## src/rtl/cpu_fetch_ctrl.sv

```systemverilog
// Fetch sequencer: walks pc over the instruction memory, captures each frame
// and issues its a/b/c/op fields downstream with a valid/ready handshake.
module cpu_fetch_ctrl #(
  parameter int ADDR_W   = 3,
  parameter int FRAME_W  = 13,
  parameter int PROG_LEN = 6
) (
  input  logic              clk,
  input  logic              rst_n,
  input  logic              start,
  input  logic              abort,
  output logic              mem_en,
  output logic [ADDR_W-1:0] mem_addr,
  input  logic [FRAME_W-1:0] mem_data,
  output logic [3:0]        a_out,
  output logic [3:0]        b_out,
  output logic              c_out,
  output logic [3:0]        op_out,
  output logic              instr_valid,
  input  logic              instr_ready,
  output logic [ADDR_W-1:0] pc,
  output logic              busy,
  output logic              done
);

  typedef enum logic [2:0] {
    S_IDLE,
    S_FETCH,
    S_CAPTURE,
    S_ISSUE,
    S_DONE
  } state_e;

  localparam logic [ADDR_W-1:0] LAST_PC = ADDR_W'(PROG_LEN - 1);

  state_e            state_q, state_d;
  logic [ADDR_W-1:0] pc_q, pc_d;
  logic [3:0]        a_q, b_q, op_q;
  logic              c_q;
  logic              cap;

  always_ff @(posedge clk or negedge rst_n) begin
    if (!rst_n) begin
      state_q <= S_IDLE;
      pc_q    <= '0;
    end else begin
      state_q <= state_d;
      pc_q    <= pc_d;
    end
  end

  // Field registers only move on the CAPTURE edge, so they hold through stalls
  // and keep their last values across an abort.
  always_ff @(posedge clk or negedge rst_n) begin
    if (!rst_n) begin
      a_q  <= '0;
      b_q  <= '0;
      c_q  <= 1'b0;
      op_q <= '0;
    end else if (cap) begin
      a_q  <= mem_data[12:9];
      b_q  <= mem_data[8:5];
      c_q  <= mem_data[4];
      op_q <= mem_data[3:0];
    end
  end

  always_comb begin
    state_d = state_q;
    pc_d    = pc_q;
    cap     = 1'b0;
    case (state_q)
      S_IDLE: begin
        pc_d = '0;
        if (start && !abort) state_d = S_FETCH;
      end
      S_FETCH:   state_d = S_CAPTURE;
      S_CAPTURE: begin
        cap     = 1'b1;
        state_d = S_ISSUE;
      end
      S_ISSUE: begin
        if (instr_ready) begin
          if (pc_q == LAST_PC) begin
            state_d = S_DONE;
          end else begin
            pc_d    = pc_q + ADDR_W'(1);
            state_d = S_FETCH;
          end
        end
      end
      S_DONE: begin
        pc_d    = '0;
        state_d = S_IDLE;
      end
      default: begin
        pc_d    = '0;
        state_d = S_IDLE;
      end
    endcase
    // Abort wins over acceptance and over a pending capture.
    if (abort && state_q != S_IDLE) begin
      state_d = S_IDLE;
      pc_d    = '0;
      cap     = 1'b0;
    end
  end

  assign mem_en      = (state_q == S_FETCH);
  assign instr_valid = (state_q == S_ISSUE);
  assign busy        = (state_q != S_IDLE);
  assign done        = (state_q == S_DONE);
  assign mem_addr    = pc_q;
  assign pc          = pc_q;
  assign a_out       = a_q;
  assign b_out       = b_q;
  assign c_out       = c_q;
  assign op_out      = op_q;

endmodule

```

## config.mk

```make
export PLATFORM = asap7
export DESIGN_NAME = cpu_fetch_ctrl
export DESIGN_NICKNAME = d
export VERILOG_FILES = /design/src/rtl/cpu_fetch_ctrl.sv
export SDC_FILE = /design/constraint.sdc
export NUM_CORES = 1
export LEC_CHECK = 0
export BUFFER_PORTS_ARGS = -buffer_cell BUFx2_ASAP7_75t_R
export CORE_UTILIZATION = 35
export CORNER = WC
export CTS_CLUSTER_DIAMETER = 15
export CTS_CLUSTER_SIZE = 10
export DETAILED_ROUTE_END_ITERATION = 10
export SKIP_CTS_REPAIR_TIMING = 1
export SLEW_MARGIN = 40
export SYNTH_ARGS = -nofsm -noshare
export SYNTH_HDL_FRONTEND = slang
export SYNTH_SLANG_ARGS = --single-unit
```

## constraint.sdc

```tcl
# times in ps, capacitances in fF
create_clock -name clk -period 390 [get_ports clk]
set_input_delay 0 -clock clk [delete_from_list [all_inputs] [get_ports clk]]
set_output_delay 0 -clock clk [all_outputs]
set_load 2 [all_outputs]
```

After elaboration in Yosys (flattened, before gate mapping)
Index checks and enable logic that the tools add are counted.
{"block": "word_totals", "latchBits": 0, "reg_bits": 19, "rom_bits": 0, "mem_bits_rw": 0, "memories": 0}
{"block": "classes", "n_addsub": 1, "eq_ne": 9, "multipliers": 0, "n_mux": 11, "n_lt_le_gt_ge": 0, "div_mod_pow": 0, "bitwise_logic": 0, "reduce_logical": 8, "shift": 0}
{"op": "two-way mux 3 bit", "n": 7}
{"op": "one-hot mux 3 bit (4 select lines)", "n": 1}
{"op": "equality test 3 x 2 -> 1 bit (second input constant)", "n": 2}
{"op": "equality test 3 bit (second input constant)", "n": 2}
{"op": "one-hot mux 3 bit (2 select lines)", "n": 1}
{"op": "adder 3 x 1 -> 3 bit (second input constant)", "n": 1}
{"op": "equality test 3 x 1 -> 1 bit (second input constant)", "n": 1}
{"op": "zero test 3 bit", "n": 1}
{"op": "inequality test 3 x 1 -> 1 bit (second input constant)", "n": 1}
{"op": "inequality test 3 x 2 -> 1 bit (second input constant)", "n": 1}
{"op": "inequality test 3 bit (second input constant)", "n": 1}
{"op": "AND reduction 3 bit", "n": 1}
{"op": "nonzero test 3 bit", "n": 1}
{"op": "logical AND 1 bit", "n": 2}
{"op": "two-way mux 1 bit", "n": 2}
{"op": "inequality test 2 x 1 -> 1 bit (second input constant)", "n": 1}
{"op": "AND reduction 2 bit", "n": 1}
{"op": "OR reduction 2 bit", "n": 1}
{"op": "zero test 1 bit", "n": 1}

Depth between registers and ports, before layout
Gate-level depths: netlist of the first run.
{"block": "logic_depth", "ltp_word": 5, "ltp_mapped": 6, "ltp_nobuf": 4}

Worst setup path before layout of the first run
No wires, ideal clock.
{"block": "synth_path", "path_kind": "register to register", "startpoint": "register state_q[1]", "endpoint": "register pc_q[1], in the netlist mem_addr[1]", "path_stages_with_launch": 5, "required_ps": 355.9, "synth_period_minus_slack_ps": 329.5, "setup_ps": 34.1, "arrival_time_ps": 295.4, "setup_slack_ps": 60.5, "n_path_buf": 0, "path_cell_list": "DFFASRHQNx1 -> NAND2x1 -> AND3x1 -> AO221x1 -> OA21x2"}
{"block": "synth_between", "elab_chain_len": 4, "elab_cells_between_ends": 12, "classes_between": "eq/ne: 6; mux: 2; reduce/logical: 4"}
{"item": "start, declared", "line_no": "36", "text": "state_e state_q, state_d;"}
{"item": "start signal, assigned", "line_no": "47", "text": "state_q <= state_d;"}
{"item": "equality test 3 x 1 -> 1 bit (tied with other cells)", "line_no": "72", "text": "case (state_q)"}
{"item": "OR reduction 2 bit (no source line) or logical AND 1 bit (tied branches)"}
{"item": "one-hot mux 3 bit (2 select lines) (tied with other cells)", "line_no": "72"}
{"item": "two-way mux 3 bit or AND reduction 3 bit (tied branches)"}
{"item": "end signal, assigned", "line_no": "48", "text": "pc_q <= pc_d;"}
{"item": "end, declared", "line_no": "37", "text": "logic [ADDR_W-1:0] pc_q, pc_d;"}
Several ways; a longest one is shown, not always the timed one.
A chain may end at the register's enable or synchronous reset.

Worst setup path in the final report of the first run
{"block": "layout_path", "startpoint": "register state_q[1]", "endpoint": "register b_q[2], in the netlist b_out[2]"}
{"block": "layout_between", "elab_chain_len": 3, "elab_cells_between_ends": 5, "classes_between": "eq/ne: 1; mux: 2; reduce/logical: 2"}
{"item": "equality test 3 x 2 -> 1 bit or nonzero test 3 bit (tied branches)", "line_no": "72, 102"}
{"item": "two-way mux 1 bit or logical AND 1 bit (tied branches)", "line_no": "72, 102"}
{"item": "two-way mux 1 bit (*)", "line_no": "102", "text": "if (abort && state_q != S_IDLE) begin"}
{"item": "end signal, assigned", "line_no": "62", "text": "b_q <= mem_data[8:5];"}
{"item": "end, declared", "line_no": "38", "text": "logic [3:0] a_q, b_q, op_q;"}
Every way passes the cells marked *; elsewhere a longest branch is shown, timed or not.

==> flow_metrics.env, run 1 <==
export IMPL_vias=1202
export IMPL_die_x_um=8.39
export IMPL_first_global_vias=1044
export IMPL_routedWlPerCell_um=1.21
export IMPL_grt_ovfl_total=0
export IMPL_tns_ps=0
export IMPL_crit_start="state_q[1]"
export IMPL_ys_ff_latch=19
export IMPL_cts_tree="done"
export IMPL_first_pass_iters=3
export IMPL_grt_util_all_layers_pct=4.71
export IMPL_p_total_w=0.000178
export IMPL_syn_inst=102
export IMPL_cp_required_ps=432
export IMPL_htreeDepth=1
export IMPL_netlist_area_leader_share_pct=50.5
export IMPL_gp_congestion=0.477
export IMPL_syn_area_per_cell_sq_um=0.140
export IMPL_clockBufferDepth=2
export IMPL_num_fill_cells=218
export IMPL_hpwl_um=210
export IMPL_viasPerCell=5.09
export IMPL_min_path_type="in2reg"
export IMPL_hold_path_cell_count=4
export IMPL_crit_fanout=26
export IMPL_worstPathArrival_ps=400
export IMPL_cts_root_buf="BUFx2"
export IMPL_initialDrtViolationCount=42
export IMPL_p_per_area_nw_per_um2=8360
export IMPL_slew_headroom_pct=60.9
export IMPL_synth_largest_area_cell="DFFASRHQNx1"
export IMPL_grt_pass1_wl_um=425
export IMPL_ios=41
export IMPL_p_switching_w=0.0000605
export IMPL_m3_usage_pct=8.99
export IMPL_slowest_stage="DFFASRHQNx1"
export IMPL_ys_seq_area_share_pct=50.5
export IMPL_final_layout_size_suffix_gt1_share_pct=48.9
export IMPL_path_cells="NOR2x2 -> AND3x1 -> BUFx3 -> AO21x2"
export IMPL_critPathLaunchType="flop"
export IMPL_critPathMaxStageDelay_ps=136
export IMPL_crit_path_end_kind="flop"
export IMPL_peakVddDrop_mv=2.11
export IMPL_period_needed_ps=358
export IMPL_gr_usage_m2_pct=9.74
export IMPL_status="finished clean"
export IMPL_worstRegToRegCells=4
export IMPL_slew_violations=0
export IMPL_path_delay_family="flip-flops"
export IMPL_m4_usage_pct=1.38
export IMPL_wirelength_um=286
export IMPL_worstSetupPathType="reg2reg"
export IMPL_drt_m2_wl_um=99
export IMPL_hold_viol_final=0
export IMPL_die_y_um=8.39
export IMPL_rows=23
export IMPL_clk_latency_ps=66
export IMPL_maxCapViolCount=0
export IMPL_crit_reg2reg_launch="state_q[1]"
export IMPL_cts_buffers_inserted=3
export IMPL_hold_start="mem_data[2]"
export IMPL_p_comb_share_pct=43.0
export IMPL_swShare_pct=34.0
export IMPL_final_nets=209
export IMPL_start_util_pct=36.4
export IMPL_drc_errors=0
export IMPL_path_clk_slew_ps=51
export IMPL_cts_sinks=19
export IMPL_wl_m4_um=19
export IMPL_finalCritPeriodShare_pct=91.7
export IMPL_netlist_area_sq_um=14.3
export IMPL_area_delta_synth_final_pct=49.0
export IMPL_setup_viol=0
export IMPL_worstSetupPathDepth=4
export IMPL_yosysWarnings=1
export IMPL_synth_ff_type="DFFASRHQNx1"
export IMPL_synth_async_reset_ratio_pct=100
export IMPL_synth_cell_types=25
export IMPL_power_leakage_nw=202
export IMPL_p_int_w=0.000117
export IMPL_ant_nets=0
export IMPL_synthTopCellsByCount="INVx1 (20), DFFASRHQNx1 (19), NOR2x1 (14)"
export IMPL_rsz0062_at_grt="false"
export IMPL_grt_max_degree=27
export IMPL_yosys_cell_count_top_type="INVx1"
export IMPL_crit_buf_inv=1
export IMPL_port_buffers=40
export IMPL_fmax_mhz=2800
export IMPL_p_seq_share_pct=41.2
export IMPL_dr_wl_m3_um=145
export IMPL_top_usage_layer="M2"
export IMPL_dieArea_sq_um=70.3
export IMPL_core_sq_um=39.2
export IMPL_clock_power_share_pct=15.8
export IMPL_antenna_cells=0
export IMPL_worst_slew_pin_slew_ps=125
export IMPL_ys_top_cells_by_area="DFFASRHQNx1 (50%), NOR2x1 (8.6%), INVx1 (6.1%)"
export IMPL_fin_skew_ps=4.34
cell families after synthesis:
group,Yosys count,synth area share (%)
AOI/OAI and AO/OA,23,16.8
buffers and inverters,29,13.3
DFF,19,50.5
other,1,0.306
and+or+nand+nor,30,19.2
final cells by class:
cell class	count	area, sq um	share of cell area [%]
Clock buffer	4	0.423	1.99
Inverter	21	0.933	4.39
Multi-Input combinational cell	53	5.13	24.1
Sequential cell	19	7.20	33.9
Tap cell	46	1.34	6.31
Tie cell	19	0.831	3.91
Timing Repair Buffer	74	5.41	25.4
power groups by stage:
stage	logic, W	clock network [W]	registers, W
6_report	0.0000765	0.0000282	0.0000733
5_1_grt	0.0000812	0.0000296	0.0000744
4_1_cts	0.0000727	0.0000287	0.0000734
3_5_place_dp	0.0000725	0	0.0000745
3_3_place_gp	0.0000720	0	0.0000742
2_1_floorplan	0.0000511	0	0.0000730
worst reg2reg max path, stage delays in order, from the launching register on:
cell and delay (ps):
DFFASRHQNx1 136, NOR2x2 27, AND3x1 38, BUFx3 70, AO21x2 63
state kept, by name (all words and copies together), names as in the netlist:
| signal | count |
|---|---|
| mem_addr | 3 |
| c_out | 1 |
| state_q | 3 |
| b_out | 4 |
| op_out | 4 |
| a_out | 4 |
metrics by stage:
step / cells / hold slack [ps] / util [%] / area, sq um / setup slack [ps]
after global placement: 199 / 26.2 / 47.0 / 18.4 / 46.8
after floorplan: 120 / -28.2 / - / 15.1 / 60.5
final: 236 / 6.90 / 54.2 / 21.3 / 32.5
after CTS: 203 / -59.8 / 48.1 / 18.9 / 35.1
after detailed placement: 199 / 26.6 / 47.0 / 18.4 / 40.3
after global routing: 236 / 5.68 / 54.2 / 21.3 / 22.1
placed cells by master (no fill, tap or decap), types with 2 or more instances in the layout:
cell type / instances
BUFx2: 76
AND5x1: 2
AO21x1: 8
AO32x1: 2
INVx1: 20
AND2x2: 2
OR3x1: 2
TIEHIx1: 19
AND3x1: 7
AO21x2: 7
DFFASRHQNx1: 19
NOR2x1: 14
path summary, 6_finish.rpt:
| path | to | slack, ps |
|---|---|---|
| max | b_out[2] | 32 |
| min | op_out[2] | 7 |
| max reg2reg | b_out[2] | 32 |
| min reg2reg | mem_addr[0] | 107 |
| max in group asynchronous | b_out[3] | 342 |
| min in group asynchronous | op_out[1] | 8 |
routing by layer:
metal	vias up	share of wire [%]
M5	0	7.3
M3	68	51
M4	29	6.6
M2	627	35
M6	0	0
M1	478	-
M7	-	0
(Power assumes the default switching activity.)
==> run 2, diff against run 1 <==
ABC_AREA = 1   (was default)
TNS_END_PERCENT = 100   (was default)
==> run 2 against run 1 <==
Compared with the run above: register-to-register slack worse by 16 ps; area after synthesis is 21% higher; first-iteration DRC count shrank 62%; sequential share of layout area fell by 4.5 points; largest power group unchanged; setup slack lost 16 ps; critical path type unchanged.
==> flow_metrics.env, run 2 <==
export IMPL_syn_inst=121
export IMPL_vias=1351
export IMPL_setup_viol=0
export IMPL_layout_cells_most_common="BUFx2"
export IMPL_stdcell_area_sq_um=24.6
export IMPL_clk_latency_ps=69
export IMPL_crit_fanout=4
export IMPL_grt_ovfl_total=0
export IMPL_initialDrtViolationCount=16
export IMPL_wirelength_um=364
export IMPL_netlist_area_leader_share_pct=41.9
export IMPL_antenna_cells=0
export IMPL_drc_errors=0
export IMPL_p_comb_share_pct=57.6
export IMPL_finalNonFillerCells=261
export IMPL_cp_required_ps=430
export IMPL_synth_cell_types=26
export IMPL_grt_max_degree=20
export IMPL_p_per_area_nw_per_um2=9720
export IMPL_viasPerCell=5.18
export IMPL_synth_async_reset_ratio_pct=100
export IMPL_crit_path_end_kind="flop"
export IMPL_ant_nets=0
export IMPL_dieArea_sq_um=81.2
export IMPL_cts_buffers_inserted=3
export IMPL_critPathMaxStageDelay_ps=123
export IMPL_hold_viol_final=0
export IMPL_worst_slew_pin_slew_ps=156
export IMPL_clockBufferDepth=2
export IMPL_min_path_type="in2async"
export IMPL_regArea_sq_um=7.20
export IMPL_yosys_cell_count_top_type="DFFASRHQNx1"
export IMPL_grt_util_all_layers_pct=5.29
export IMPL_htreeDepth=1
export IMPL_cts_sinks=19
export IMPL_die_x_um=9.01
export IMPL_ys_ff_latch=19
export IMPL_maxCapViolCount=0
export IMPL_rows=25
export IMPL_placed_cell_area_sq_um=21.9
export IMPL_period_needed_ps=374
export IMPL_yosysWarnings=1
export IMPL_port_buffers=40
export IMPL_synthTopCellsByCount="DFFASRHQNx1 (19), AND3x1 (15), INVx1 (15)"
export IMPL_status="finished clean"
export IMPL_syn_area_per_cell_sq_um=0.142
export IMPL_synth_largest_area_cell="DFFASRHQNx1"
export IMPL_netlist_area_sq_um=17.2
export IMPL_path_cells="BUFx2 -> AND2x2 -> NAND2x2 -> NAND2x1 -> OAI21x1 -> NAND3x1 -> NAND2x2"
export IMPL_swShare_pct=42.1
export IMPL_clock_power_share_pct=11.9
export IMPL_cts_root_buf="BUFx2"
export IMPL_gp_congestion=0.501
export IMPL_die_y_um=9.01
export IMPL_power_leakage_nw=245
export IMPL_routedWlPerCell_um=1.39
export IMPL_slew_violations=0
export IMPL_start_util_pct=36.6
export IMPL_final_cell_mix="BUFx2 (78), DFFASRHQNx1 (19), TIEHIx1 (19), INVx1 (15), AND3x1 (15)"
export IMPL_p_int_w=0.000138
export IMPL_slew_headroom_pct=51.3
export IMPL_slowest_stage="DFFASRHQNx1"
export IMPL_final_layout_size_suffix_gt1_share_pct=48.3
export IMPL_ios=41
export IMPL_num_fill_cells=267
export IMPL_critPathLaunchType="flop"
export IMPL_fin_skew_ps=8.27
export IMPL_worstPathArrival_ps=414
export IMPL_area_delta_synth_final_pct=42.7
export IMPL_crit_top_cell="NAND2x2"
export IMPL_multi_input_area_sq_um=7.95
export IMPL_finalCritPeriodShare_pct=95.9
export IMPL_cts_tree="done"
export IMPL_final_nets=230
export IMPL_first_pass_iters=2
export IMPL_tns_ps=0
export IMPL_synth_ff_type="DFFASRHQNx1"
export IMPL_hpwl_um=281
export IMPL_ys_top_cells_by_area="DFFASRHQNx1 (42%), AND3x1 (7.6%), AO21x1 (7.1%)"
export IMPL_grt_pass1_wl_um=541
export IMPL_ys_seq_area_share_pct=41.9
export IMPL_fmax_mhz=2670
export IMPL_p_switching_w=0.000101
export IMPL_first_global_vias=1246
export IMPL_worstSetupPathType="reg2reg"
export IMPL_core_sq_um=47.0
export IMPL_peakVddDrop_mv=1.96
export IMPL_dp_cells=226
export IMPL_path_clk_slew_ps=53
export IMPL_rsz0062_at_grt="false"
export IMPL_p_seq_share_pct=30.6
## run 2: kinds of logic after synthesis
logic type / share of synthesized area, %
other: 0.254
AOI/OAI and AO/OA: 12.4
DFF: 41.9
buffers and inverters: 11.7
xor gates and xnor gates: 1.86
and+or+nand+nor: 31.9
## run 2: final cells by class
type,count,share of cell area (%)
Multi-Input combinational cell,71,32.4
Sequential cell,19,29.3
Timing Repair Buffer,76,22.6
Tap cell,50,5.94
Inverter,22,4.63
Tie cell,19,3.38
Clock buffer,4,1.72
## run 2: path summary, 6_finish.rpt
path,slack [ps],depth (start not counted),from,end
worst max-delay path,16,7,state_q[1],mem_addr[1]
worst min register to register,101,2,op_out[0],op_out[0]
worst min-delay path,3,4,rst_n,a_out[3]
min in group clk,5,4,mem_data[7],b_out[2]
max in group asynchronous,344,4,rst_n,b_out[2]
worst max register to register,16,7,state_q[1],mem_addr[1]
## run 2: metal layers
layer	vias to the layer above	GRT usage [%]	wire length (um)
M1	536	-	-
M6	0	0	0
M4	31	2.71	24
M3	64	11.2	200
M2	720	9.77	117
M5	0	2.07	21
M7	-	0	0
## run 2: power by group through the flow
stage          clock (W)  combinational, W  sequential [W]
6_report       0.0000283          0.000137       0.0000730
5_1_grt        0.0000295          0.000144       0.0000741
4_1_cts        0.0000290          0.000132       0.0000730
3_5_place_dp           0          0.000132       0.0000742
3_3_place_gp           0          0.000130       0.0000742
2_1_floorplan          0         0.0000999       0.0000734
## run 2: worst max-delay path, delay by kind of cell, from the launching register on
family | cells | cell delay [ps]
simple gates | 5 | 138
flops | 1 | 123
buf+inv | 1 | 54
compound gates | 1 | 29
## run 2: through the flow
| step | util [%] | power (W) | setup WS [ps] | hold WS, ps |
|---|---|---|---|---|
| CTS | 47.4 | 0.000234 | 16.5 | -63.4 |
| global placement | 46.5 | 0.000205 | 30.1 | 25.4 |
| detailed placement | 46.5 | 0.000206 | 25.4 | 25.7 |
| finish | 52.2 | 0.000239 | 16.0 | 2.64 |
| global route | 52.2 | 0.000248 | 3.89 | 2.82 |
| floorplan | - | 0.000173 | 27.3 | -28.2 |
==> run 3, diff against run 2 <==
HOLD_SLACK_MARGIN = 6.0   (was default)
==> run 3 against run 2 <==
Compared with the run above: sequential share of layout area shrank 0.26 points; via count grew 0.44%; flip-flop and latch count did not move; combinational power barely moved; largest cell class unchanged; hold slack better by 0.42 ps; die area stayed put; clock power about the same; clock skew is essentially flat; non-clock buffer count grew 3; setup slack worse by 0.76 ps.
==> flow_metrics.env, run 3 (synthesis results as in run 2) <==
export IMPL_cts_buffers_inserted=3
export IMPL_period_needed_ps=375
export IMPL_dr_wl_m3_um=201
export IMPL_rows=25
export IMPL_peakVddDrop_mv=1.97
export IMPL_drc_errors=0
export IMPL_worstSetupPathType="reg2reg"
export IMPL_routedWlPerCell_um=1.38
export IMPL_path_cells="BUFx2 -> AND2x2 -> NAND2x2 -> NAND2x1 -> OAI21x1 -> NAND3x1 -> NAND2x2"
export IMPL_setup_slack_ps=15.3
export IMPL_drt_m2_wl_um=115
export IMPL_htreeDepth=1
export IMPL_port_buffers=40
export IMPL_whs_ps=3.06
export IMPL_cts_sinks=19
export IMPL_clockBufferDepth=2
export IMPL_clk_latency_ps=69
export IMPL_regArea_sq_um=7.20
export IMPL_fin_util_pct=52.7
export IMPL_fmax_mhz=2670
export IMPL_maxCapViolCount=0
export IMPL_tns_ps=0
export IMPL_grt_ovfl_total=0
export IMPL_crit_top_cell="NAND2x2"
export IMPL_crit_path_end_kind="flop"
export IMPL_area_delta_synth_final_pct=44.0
export IMPL_min_path_type="in2async"
export IMPL_grt_max_degree=20
export IMPL_wl_m4_um=25
export IMPL_status="finished clean"
export IMPL_viasPerCell=5.14
export IMPL_layout_cells_most_common="BUFx2"
export IMPL_slew_headroom_pct=51.2
export IMPL_initialDrtViolationCount=30
export IMPL_worstPathArrival_ps=415
export IMPL_power_leakage_nw=248
export IMPL_worst_slew_pin_slew_ps=156
export IMPL_crit_fanout=4
export IMPL_vias=1357
export IMPL_core_sq_um=47.0
export IMPL_fin_skew_ps=8.23
export IMPL_grt_util_all_layers_pct=5.29
export IMPL_start_util_pct=36.6
export IMPL_ant_nets=0
export IMPL_dieArea_sq_um=81.2
export IMPL_die_y_um=9.01
export IMPL_critPathMaxStageDelay_ps=123
export IMPL_wirelength_um=363
export IMPL_multi_input_area_sq_um=7.95
export IMPL_first_global_vias=1246
export IMPL_cts_tree="done"
export IMPL_slowest_stage="DFFASRHQNx1"
export IMPL_cp_required_ps=430
export IMPL_hpwl_um=281
export IMPL_final_nets=233
export IMPL_die_x_um=9.01
export IMPL_slew_violations=0
export IMPL_p_total_w=0.000239
export IMPL_critPathLaunchType="flop"
export IMPL_gp_congestion=0.501
export IMPL_finalCritPeriodShare_pct=96.1
export IMPL_setup_viol=0
export IMPL_ios=41
export IMPL_first_pass_iters=2
export IMPL_final_layout_size_suffix_gt1_share_pct=49.1
export IMPL_hold_viol_final=0
export IMPL_antenna_cells=0
export IMPL_path_clk_slew_ps=53
export IMPL_preCtsSetupSlack_ps=25.4
export IMPL_num_fill_cells=263
export IMPL_rsz0062_at_grt="false"
export IMPL_grt_pass1_wl_um=541
export IMPL_final_cell_mix="BUFx2 (81), DFFASRHQNx1 (19), TIEHIx1 (19), INVx1 (15), AND3x1 (15)"
export IMPL_top_layer_used="M5"
export IMPL_cts_root_buf="BUFx2"
export IMPL_p_per_area_nw_per_um2=9650
[run 3: cell type report]
type,instances,share of cell area (%)
Timing Repair Buffer,79,23.3
Clock buffer,4,1.71
Sequential cell,19,29.1
Tie cell,19,3.35
Tap cell,50,5.89
Multi-Input combinational cell,71,32.1
Inverter,22,4.59
[run 3: worst paths after layout]
kind                            startpoint          end  slack (ps)  cells after the start
worst max-delay path            state_q[1]  mem_addr[1]          15                      7
worst min-delay path                 rst_n     a_out[3]           3                      4
worst max register to register  state_q[1]  mem_addr[1]          15                      7
worst min register to register   op_out[0]    op_out[0]         101                      2
max in group asynchronous            rst_n     b_out[2]         344                      4
min in group clk                     start   state_q[2]           9                      4
[run 3: where the power goes]
group          internal (W)  leakage [nW]  switching (W)
clock             0.0000146          7.07      0.0000137
combinational     0.0000592           200      0.0000783
sequential        0.0000645          41.1     0.00000855
[run 3: layer usage]
metal / GRT usage (%) / vias to the layer above
M1: - / 542
M3: 11.2 / 69
M5: 2.07 / 0
M4: 2.71 / 31
M6: 0 / 0
M7: 0 / -
M2: 9.77 / 715
[run 3: worst max-delay path, delay by kind of cell, from the launching register on]
| kind | cells | cell delay, ps |
|---|---|---|
| flip-flops | 1 | 123 |
| AND/OR/NAND/NOR | 5 | 138 |
| AO/OA/AOI/OAI | 1 | 29 |
| buffers and inverters | 1 | 54 |
[run 3: metrics by stage]
stage | cell area, sq um | cells
global placement | 21.9 | 226
detailed placement | 21.9 | 226
finish | 24.8 | 264
global route | 24.8 | 264
floorplan | 18.0 | 139
CTS | 22.3 | 230
